<file path="src/rtl/fir_mac_sequencer.sv">
// ----------------------------------------------------------------------------
// fir_mac_sequencer
//   Time-multiplexed FIR controller. A single shared signed multiplier-
//   accumulator walks every tap of the delay line once per accepted sample,
//   replacing TAP_NUMBER parallel multipliers. Holds the delay line and a
//   coefficient bank that can be rewritten at runtime while idle.
//
//   Optional feature macro: FIR_SAT_EN
//     defined   : data_out is the accumulator saturated to the signed output
//                 range; sat_flag marks a clipped result.
//     undefined : data_out is the low output bits of the accumulator (wrap);
//                 sat_flag is always 0.
//
// Ports
//   clk         in   clock, all state on posedge
//   rst         in   synchronous active-high reset
//   in_valid    in   data_in valid
//   in_ready    out  block can accept a sample (IDLE only)
//   data_in     in   signed sample, DATA_WIDTH
//   coef_we     in   coefficient write strobe (honoured in IDLE only)
//   coef_addr   in   tap index to write
//   coef_wdata  in   signed coefficient value
//   out_valid   out  data_out valid
//   out_ready   in   downstream accepts data_out
//   data_out    out  signed filter result, DATA_WIDTH+COEF_WIDTH
//   sat_flag    out  result was clipped (FIR_SAT_EN builds only)
//   busy        out  state is not IDLE
// ----------------------------------------------------------------------------
module fir_mac_sequencer #(
    parameter int  DATA_WIDTH = 16,
    parameter int  COEF_WIDTH = 16,
    parameter int  TAP_NUMBER = 4,
    parameter int  ACC_WIDTH  = 34,
    localparam int TW         = $clog2(TAP_NUMBER),
    localparam int OW         = DATA_WIDTH + COEF_WIDTH
) (
    input  logic                         clk,
    input  logic                         rst,
    input  logic                         in_valid,
    output logic                         in_ready,
    input  logic signed [DATA_WIDTH-1:0] data_in,
    input  logic                         coef_we,
    input  logic [TW-1:0]                coef_addr,
    input  logic signed [COEF_WIDTH-1:0] coef_wdata,
    output logic                         out_valid,
    input  logic                         out_ready,
    output logic signed [OW-1:0]         data_out,
    output logic                         sat_flag,
    output logic                         busy
);

`ifdef FIR_SAT_EN
    localparam bit SatEn = 1'b1;
`else
    localparam bit SatEn = 1'b0;
`endif

    typedef enum logic [1:0] {StIdle, StMac, StOut} state_e;

    state_e state_q, state_d;

    logic signed [DATA_WIDTH-1:0] sr_q   [TAP_NUMBER];
    logic signed [COEF_WIDTH-1:0] coef_q [TAP_NUMBER];
    logic signed [ACC_WIDTH-1:0]  acc_q;
    logic [TW-1:0]                idx_q;
    logic signed [OW-1:0]         data_out_q;
    logic                         sat_q;

    logic                         accept;
    logic                         coef_ok;
    logic                         last_tap;
    logic signed [OW-1:0]         mul_a;
    logic signed [OW-1:0]         mul_b;
    logic signed [OW-1:0]         prod;
    logic signed [ACC_WIDTH-1:0]  acc_sum;
    logic                         ovf;
    logic signed [OW-1:0]         res;

    assign accept   = (state_q == StIdle) && in_valid;
    assign coef_ok  = coef_we && (state_q == StIdle) && (int'({1'b0, coef_addr}) < TAP_NUMBER);
    assign last_tap = (idx_q == TW'(TAP_NUMBER - 1));

    // Operands sign-extended to the full product width so the OW-bit product
    // is the exact signed result.
    assign mul_a   = {{COEF_WIDTH{sr_q[idx_q][DATA_WIDTH-1]}}, sr_q[idx_q]};
    assign mul_b   = {{DATA_WIDTH{coef_q[idx_q][COEF_WIDTH-1]}}, coef_q[idx_q]};
    assign prod    = mul_a * mul_b;
    assign acc_sum = acc_q + {{(ACC_WIDTH-OW){prod[OW-1]}}, prod};

    // Out of range when the bits above the output sign bit disagree with it.
    always_comb begin
        ovf = (acc_sum[ACC_WIDTH-1:OW-1] != {(ACC_WIDTH-OW+1){acc_sum[ACC_WIDTH-1]}});
        res = acc_sum[OW-1:0];
        if (SatEn && ovf) begin
            res = acc_sum[ACC_WIDTH-1] ? {1'b1, {(OW-1){1'b0}}} : {1'b0, {(OW-1){1'b1}}};
        end
    end

    always_ff @(posedge clk) begin
        if (rst) begin
            state_q <= StIdle;
        end else begin
            state_q <= state_d;
        end
    end

    always_comb begin
        state_d   = state_q;
        in_ready  = 1'b0;
        out_valid = 1'b0;
        busy      = 1'b1;
        unique case (state_q)
            StIdle: begin
                in_ready = 1'b1;
                busy     = 1'b0;
                if (in_valid) state_d = StMac;
            end
            StMac: begin
                if (last_tap) state_d = StOut;
            end
            StOut: begin
                out_valid = 1'b1;
                if (out_ready) state_d = StIdle;
            end
            default: state_d = StIdle;
        endcase
    end

    always_ff @(posedge clk) begin
        if (rst) begin
            for (int i = 0; i < TAP_NUMBER; i++) begin
                sr_q[i]   <= '0;
                coef_q[i] <= COEF_WIDTH'((TAP_NUMBER - i) << 8);
            end
            acc_q      <= '0;
            idx_q      <= '0;
            data_out_q <= '0;
            sat_q      <= 1'b0;
        end else begin
            // Applied before the MAC starts, so a write in the accepting cycle
            // is already visible to that sample.
            if (coef_ok) coef_q[coef_addr] <= coef_wdata;
            if (accept) begin
                for (int i = TAP_NUMBER - 1; i > 0; i--) sr_q[i] <= sr_q[i-1];
                sr_q[0] <= data_in;
                acc_q   <= '0;
                idx_q   <= '0;
            end else if (state_q == StMac) begin
                acc_q <= acc_sum;
                idx_q <= last_tap ? '0 : idx_q + 1'b1;
                if (last_tap) begin
                    data_out_q <= res;
                    sat_q      <= SatEn && ovf;
                end
            end
        end
    end

    assign data_out = data_out_q;
    assign sat_flag = sat_q;

endmodule
</file>
<file path="config.mk">
export PLATFORM = ihp-sg13g2
export DESIGN_NAME = fir_mac_sequencer
export DESIGN_NICKNAME = d
export VERILOG_FILES = /design/src/rtl/fir_mac_sequencer.sv
export SDC_FILE = /design/constraint.sdc
export NUM_CORES = 1
export LEC_CHECK = 0
export BUFFER_PORTS_ARGS = -buffer_cell sg13g2_buf_2
export CAP_MARGIN = 10
export CELL_PAD_IN_SITES_DETAIL_PLACEMENT = 1
export CELL_PAD_IN_SITES_GLOBAL_PLACEMENT = 1
export CORE_ASPECT_RATIO = 0.8
export CORE_UTILIZATION = 54
export CTS_CLUSTER_DIAMETER = 200
export DETAILED_ROUTE_END_ITERATION = 8
export PLACE_DENSITY_LB_ADDON = 0.12
export SYNTH_ARGS = -nofsm -noshare
export SYNTH_HDL_FRONTEND = slang
export SYNTH_SLANG_ARGS = --single-unit
export TNS_END_PERCENT = 1
</file>
<file path="constraint.sdc">
create_clock -name clk -period 17.25 [get_ports clk]
set_input_delay 2.5875 -clock clk [delete_from_list [all_inputs] [get_ports clk]]
set_output_delay 2.5875 -clock clk [all_outputs]
set_load 0.1 [all_outputs]
</file>
Word-level counts from Yosys, hierarchy flattened. Memory sizes are Yosys's and may differ from the RTL's. A register that Yosys moved wholly into a read port is not among the register bits. Cells that the tools add are included.

Reductions and logical operators: 7. Bitwise gates (word level): 5. Eq/ne operators: 6. $add $sub $neg: 2. Multiply operators: 1. Muxes and demuxes: 27.

Operator list (number): 16-bit two-way mux (5); 34-bit adder (1); 16-bit by 16-bit multiplier with 32-bit output (1); 2-bit two-way mux (9); 16-bit OR reduction (1); 1-bit two-way mux (12); 2-bit != test, second input constant (3); 2-bit case mux with 3 select lines (1); 3-bit AND reduction (2); 2-bit equality test, second input constant (2); 1-bit bitwise OR (4); 2-bit by 1-bit adder with 2-bit output, second input constant (1); 2-bit by 1-bit equality test with 1-bit output, second input constant (1); 1-bit logical AND (2); 2-bit logical NOT (1); 2-bit OR reduction (1); 1-bit inverter (1).

Input port bits: 39. Word-level logic and storage cells: 54. Register bits: 70. Memories kept: 2. Output and inout bits: 36. Bits in writable memories: 128.

Memories: coef_q (words 4, bits a word 16, rd ports 1, clocked after Yosys merged registers in 1, wr ports 4, line 63) `logic signed [COEF_WIDTH-1:0] coef_q [TAP_NUMBER];`; sr_q (words 4, bits a word 16, rd ports 4, clocked after Yosys merged registers in 1, wr ports 4, line 62) `logic signed [DATA_WIDTH-1:0] sr_q [TAP_NUMBER];`.

Depth between registers and ports, before layout. Gate-level depths: netlist of the first run.

Word-level depth: 7. Gate-level depth with buffers: 52.

Worst setup path before layout of the first run. Ideal clock, no wire load.

Path type: register -> register. Start point: register (tool-made name). End point: register data_out_q[30] (netlist: data_out[30]). Cell stages (with the launch flop): 50. Clock period less this slack: 5.784 ns. Setup slack: 11.466 ns. Arrival time: 5.658 ns. Cell sequence: dfrbpq_1 -> buf_16 -> mux4_1 -> buf_8 -> nand2_1 -> xor2_1 -> xor2_1 -> xnor2_1 -> xnor2_1 -> buf_4 -> xor2_1 -> xor2_1 -> xnor2_1 -> xnor2_1 -> and3_1 -> buf_4 -> a22oi_1 -> a21o_1 -> (+14 left out) -> a221oi_1 -> o21ai_1 -> a21oi_2 -> o21ai_1 -> a22oi_1 -> o21ai_1 -> a221oi_1 -> o21ai_1 -> a21o_1 -> buf_4 -> a21oi_2 -> o21ai_1 -> a21oi_2 -> or3_1 -> buf_2 -> and3_1 -> o21ai_1 -> a21oi_1.

RTL lines: to (signal assigned) (line 152) `data_out_q <= res;`; to (decl) (line 66) `logic signed [OW-1:0] data_out_q;`.

==> impl_metrics.toml, run 1 <==
[run_status]
outcome = "complete, but fails checks"
violations = "max-fanout violations"

[clock_network]
htree_num_levels = 5
path_clk_slew_ns = 0.03
clockBufferDepth = 3
cts_buffers = 49
root_buffer = "buf_16"
cts-resized-gates = 0
cts_tree = "done"
cts_sinks = 198
clock_latency_ns = 0.31
holdBufCountCts = 0
cts_setup_buffers = 0

[setup_path]
path_class = "reg -> reg"
path_buf_inv = 5
cp_top_family = "compound AO/OA/AOI/OAI gates"
cpMostUsedCell = "o21ai_1"
cpPeakStageDelay_ns = 0.35
startpoint_type = "register"
crit_path_end_kind = "register"
cp.required_ns = 17.44
slowest_stage = "buf_1"
cp_max_fo = 8
arrival_ns = 8.37

[floorplan]
tapCellCount = 0
die_y_um = 288.4
start_util = 0.5492
num_io_pins = 75
coreArea_sq_um = 78920
die_area_sq_um = 101400
num_rows = 66
die_w_um = 351.7

[yosys]
yosysSeqAreaShare = 0.2238
synth.distinct_cells = 37
synth_cells = 3495
yosysWarnings = 1
postSynthAreaPerCell_sq_um = 12.40
netlist_area_sq_um = 43340
yosys_register_bits = 198
synth-main-ff-cell = "dfrbpq_1"

[finish]
area_growth_pct = 6.037
drive_gt1_frac = 0.03663
regArea_sq_um = 9700
final_area_sq_um = 45950
final_util = 0.5823
fill_cells = 5832
multi_input_area_sq_um = 29430
antennaDiodeCount = 0
nets = 3721

[sta]
hold_ws_ns = 0.2973
worstMarginPinSlew_ns = 0.7086
period_share = 0.4746
grt_setup_unrepaired = "false"
worst_slack_ns = 9.064
period_minus_slack_ns = 8.186
fmax_mhz = 122.2
drv_fanout = 1
finClkSkew_ns = 0.02676
finalSetupViolations = 0
fin_setup_tns_ns = 0
drv_slew = 0
slew_headroom = 0.7174
hold_viol_final = 0

[placed_design]
placed_area_sq_um = 43700
place_ws_ns = 9.331
portBuffers = 73
place.gp.congestion = 0.5171
hpwl_um = 85970

[routing]
drt_wl_total_um = 107700
ant_nets = 0
dr.pass1.iters = 5
drtIter0Drc = 1375
post_drt_wl_per_cell_um = 29.22
via_count = 23560
drcViolationCount = 0
avgViaCountPerCell = 6.393

[grt]
grt_usage = 0.1358
grt_overflow = 0
grt_pass1_vias = 24130
grt_pass1_wl_um = 167100
antenna_found_initial = 0
grt_max_degree = 17

[pwr]
ir_drop_uv = 2601
p_leak_uw = 1.867
powerDensity_nw_per_um2 = 33.24

[hold_path]
hold_class = "reg -> reg"
hp-start = "data_out[27]"

[job]
drv_cap = 0
[sequential cells by signal, indices dropped and copies added (netlist names), named ones only]
register  cells
acc_q        32
coef_q       64
idx_q         2
state_q       2
data_out     32
sr_q         64
[layout by cell type, fill, tap and decap left out, types with 58 or more instances in the layout]
cell type,Yosys,final
nand2_1,515,515
dfrbpq_1,198,198
buf_1,249,204
o21ai_1,334,334
a22oi_1,130,130
nor2b_1,63,63
tiehi,1,198
a21o_1,96,96
xor2_1,141,141
nor2_1,286,286
buf_2,37,73
a21oi_1,236,236
inv_1,180,186
nand3_1,58,58
xnor2_1,458,458
nand2b_1,70,70
and2_1,78,78
[synthesized netlist by cell type, types with 21 or more instances]
| master | n | area, sq um |
|---|---|---|
| nor3_1 | 47 | 426.4 |
| dfrbpq_1 | 198 | 9700 |
| a221oi_1 | 34 | 493.5 |
| xor2_1 | 141 | 2047 |
| buf_1 | 249 | 1807 |
| nand2_1 | 515 | 3738 |
| buf_2 | 37 | 335.7 |
| mux4_1 | 32 | 1219 |
| xnor2_1 | 458 | 6648 |
| nand4_1 | 43 | 468.1 |
| a21oi_1 | 236 | 2141 |
| nand2b_1 | 70 | 635.0 |
| mux2_1 | 45 | 816.5 |
| and2_1 | 78 | 707.6 |
| or2_1 | 46 | 417.3 |
| buf_4 | 27 | 391.9 |
| nor2b_1 | 63 | 571.5 |
| nor2_1 | 286 | 2076 |
| nand3_1 | 58 | 526.2 |
| a21o_1 | 96 | 1219 |
| inv_1 | 180 | 979.8 |
| buf_8 | 21 | 495.3 |
| o21ai_1 | 334 | 3030 |
| a22oi_1 | 130 | 1410 |
[power by group]
| part | internal [uW] | total (uW) | switching (uW) |
|---|---|---|---|
| registers | 638 | 646 | 8.18 |
| logic | 104 | 294 | 189 |
| clock network | 413 | 588 | 174 |
| total | 1150 | 1530 | 371 |
[cell families (layout without fill, tap and decap cells)]
logic type	after synthesis	count (layout)	share of synthesized area
xor gates and xnor gates	599	599	0.2007
muxes	77	77	0.04698
other	2	199	0.0003350
buffers and inverters	518	512	0.09672
AOI/OAI and AO/OA	836	836	0.1934
DFF	198	198	0.2238
and+or+nand+nor	1265	1265	0.2380
[layout make-up]
cell class | count | area share
multi-input combinational | 2777 | 0.6405
inverter | 180 | 0.02132
sequential | 198 | 0.2111
clock buffer | 49 | 0.04837
timing repair buffer | 277 | 0.04663
clock inverter | 6 | 0.0007107
tie | 199 | 0.03143
[metrics by stage]
step           total power [uW]  instances
2_1_floorplan             875.1       3692
3_3_place_gp              921.4       3631
3_5_place_dp              936.1       3631
4_1_cts                    1525       3686
5_1_grt                    1579       3686
6_report                   1527       3686
[worst paths after layout]
path / endpoint / slack, ns / depth (start not counted)
worst max-delay path: data_out[30] / 9.06 / 44
worst min-delay path: data_out[27] / 0.30 / 2
worst max register to register: data_out[30] / 9.06 / 44
worst min register to register: data_out[27] / 0.30 / 2
[worst reg2reg max path, delay by kind of cell (launching register included)]
kind                      cells  stage delay [ns]
AOI/OAI and AO/OA            22             3.37
buffers and inverters         5             1.41
DFF                           1             0.33
and+or+nand+nor              10             1.55
muxes                         1             0.24
xor gates and xnor gates      6             1.18
[per-layer routing]
layer,track usage,vias up,wire length (um)
Metal1,-,11900,-
Metal2,0.3234,11000,54450
Metal3,0.2230,667,49030
Metal4,0.005167,6,4164
Metal5,0,-,54
Power figures use the tool's default switching activity.
==> run 2: changes to the inputs <==
--- a/config.mk
+++ b/config.mk
@@ -10,7 +10,7 @@
 export CELL_PAD_IN_SITES_DETAIL_PLACEMENT = 1
 export CELL_PAD_IN_SITES_GLOBAL_PLACEMENT = 1
 export CORE_ASPECT_RATIO = 0.8
-export CORE_UTILIZATION = 54
+export CORE_UTILIZATION = 46
 export CTS_CLUSTER_DIAMETER = 200
 export DETAILED_ROUTE_END_ITERATION = 8
 export PLACE_DENSITY_LB_ADDON = 0.12
==> constraint.sdc (replaced) <==
create_clock -name clk -period 6.8 [get_ports clk]
set_input_delay 1.02 -clock clk [delete_from_list [all_inputs] [get_ports clk]]
set_output_delay 1.02 -clock clk [all_outputs]
set_load 0.1 [all_outputs]
==> impl_metrics.toml, run 2 (same netlist as run 1, synthesis figures left out) <==
[grt]
grt_pass1_wl_um = 164600
grt_use_metal2 = 0.2699
grt_max_degree = 17
grt_busiest_layer = "Metal2"
grt_overflow = 0
use_metal3 = 0.2012
grt_pass1_vias = 24460
grt_usage = 0.1169
grt_use_metal4 = 0.002953
antenna_found_initial = 0

[finish]
final_area_sq_um = 48700
final_util = 0.5221
stdcell_count = 3963
final_common_cell = "nand2_1"
multi_input_area_sq_um = 29580
most-common-layout-cells = "505 x nand2_1, 458 x xnor2_1, 384 x buf_1, 334 x o21ai_1, 282 x nor2_1"
nets = 3998
regArea_sq_um = 9703
area_growth_pct = 12.38
fill_cells = 6952
antennaDiodeCount = 0
drive_gt1_frac = 0.06863
top_regs = "coef_q (64), sr_q (64)"

[routing]
drtIter0Drc = 1451
drt_wl_total_um = 110700
ant_nets = 0
drcViolationCount = 0
dr.pass1.iters = 5
post_drt_wl_per_cell_um = 27.94
avgViaCountPerCell = 6.155
via_count = 24390

[floorplan]
start_util = 0.4646
die_y_um = 309.5
num_io_pins = 75
die_area_sq_um = 117100
tapCellCount = 0
die_w_um = 378.2
coreArea_sq_um = 93270
num_rows = 72

[sta]
worstMarginPinSlew_ns = 0.5914
worst_slack_ns = -0.2690
period_share = 1.040
slew_headroom = 0.7642
fmax_mhz = 141.5
finClkSkew_ns = 0.01755
drv_fanout = 1
grt_setup_unrepaired = "true"
period_minus_slack_ns = 7.069
hold_ws_ns = 0.2953
hold_viol_final = 0
drv_slew = 0
finalSetupViolations = 3

[setup_path]
cp_max_fo = 7
crit_path_end_kind = "register"
cp_top_family = "buffers and inverters"
slowest_stage = "mux4_1"
path_buf_inv = 37
cpMostUsedCell = "buf_1"
path_class = "reg -> reg"
cp.required_ns = 6.98
cpPeakStageDelay_ns = 0.38
arrival_ns = 7.25
startpoint_type = "register"

[clock_network]
cts_sinks = 198
clock_latency_ns = 0.32
htree_num_levels = 5
cts_tree = "done"
cts_buffers = 49
holdBufCountCts = 0
root_buffer = "buf_16"
clockBufferDepth = 3
path_clk_slew_ns = 0.02

[pwr]
ir_drop_uv = 2974
powerDensity_nw_per_um2 = 81.36
power.total_uw = 3962
p_leak_uw = 2.597

[placed_design]
place.gp.congestion = 0.5003
portBuffers = 73
dp_cells = 3680
placed_area_sq_um = 44100
hpwl_um = 86970

[hold_path]
hp-start = "data_out[29]"
hold_class = "reg -> reg"

[job]
drv_cap = 0

[run_status]
violations = "max-fanout violations, negative setup slack"
outcome = "complete, but fails checks"
-- run 2: path summary, 6_finish.rpt --
kind                       end  slack (ns)  cells past startpoint
hold / removal    data_out[29]        0.30                      2
hold reg to reg   data_out[29]        0.30                      2
setup / recovery  data_out[16]       -0.27                     62
setup reg to reg  data_out[16]       -0.27                     62
-- run 2: layout make-up --
type,instances,share of cell area
Multi-Input combinational cell,2777,0.6073
Clock inverter,6,0.0006706
Inverter,180,0.02016
Sequential cell,198,0.1992
Clock buffer,49,0.04564
Tie cell,199,0.02966
Timing Repair Buffer,554,0.09731
-- run 2: timing repair --
| action | CTS | global route |
|---|---|---|
| setup endpoints to repair | 8 | 13 |
| pin swaps | 10 | 121 |
| gates resized for setup | 4 | 103 |
| setup buffers | 29 | 200 |
-- run 2: worst register-to-register path: cells and delay by family, from the launching register on --
| kind | cells | stage delay (ns) |
|---|---|---|
| compound gates | 10 | 1.32 |
| xor+xnor | 7 | 1.28 |
| buf+inv | 37 | 3.22 |
| flops | 1 | 0.21 |
| mux | 1 | 0.38 |
| simple gates | 7 | 0.59 |
-- run 2: where the power goes --
part | switching [uW] | internal [uW]
clock network | 423 | 1050
registers | 20.6 | 1620
logic | 519 | 332
-- run 2: per-stage QoR --
step / setup TNS (ns) / setup slack, ns
after floorplan: 0 / 1.016
after global placement: -0.01150 / -0.01150
after detailed placement: -1.581 / -0.2947
after CTS: -0.002999 / -0.002999
after global routing: -4.457 / -0.6983
final: -0.5362 / -0.2690
-- run 2: layer usage --
metal | up-vias | wire, um
Metal1 | 12430 | -
Metal2 | 11370 | 55290
Metal3 | 587 | 51810
Metal4 | 6 | 3602
Metal5 | - | 38
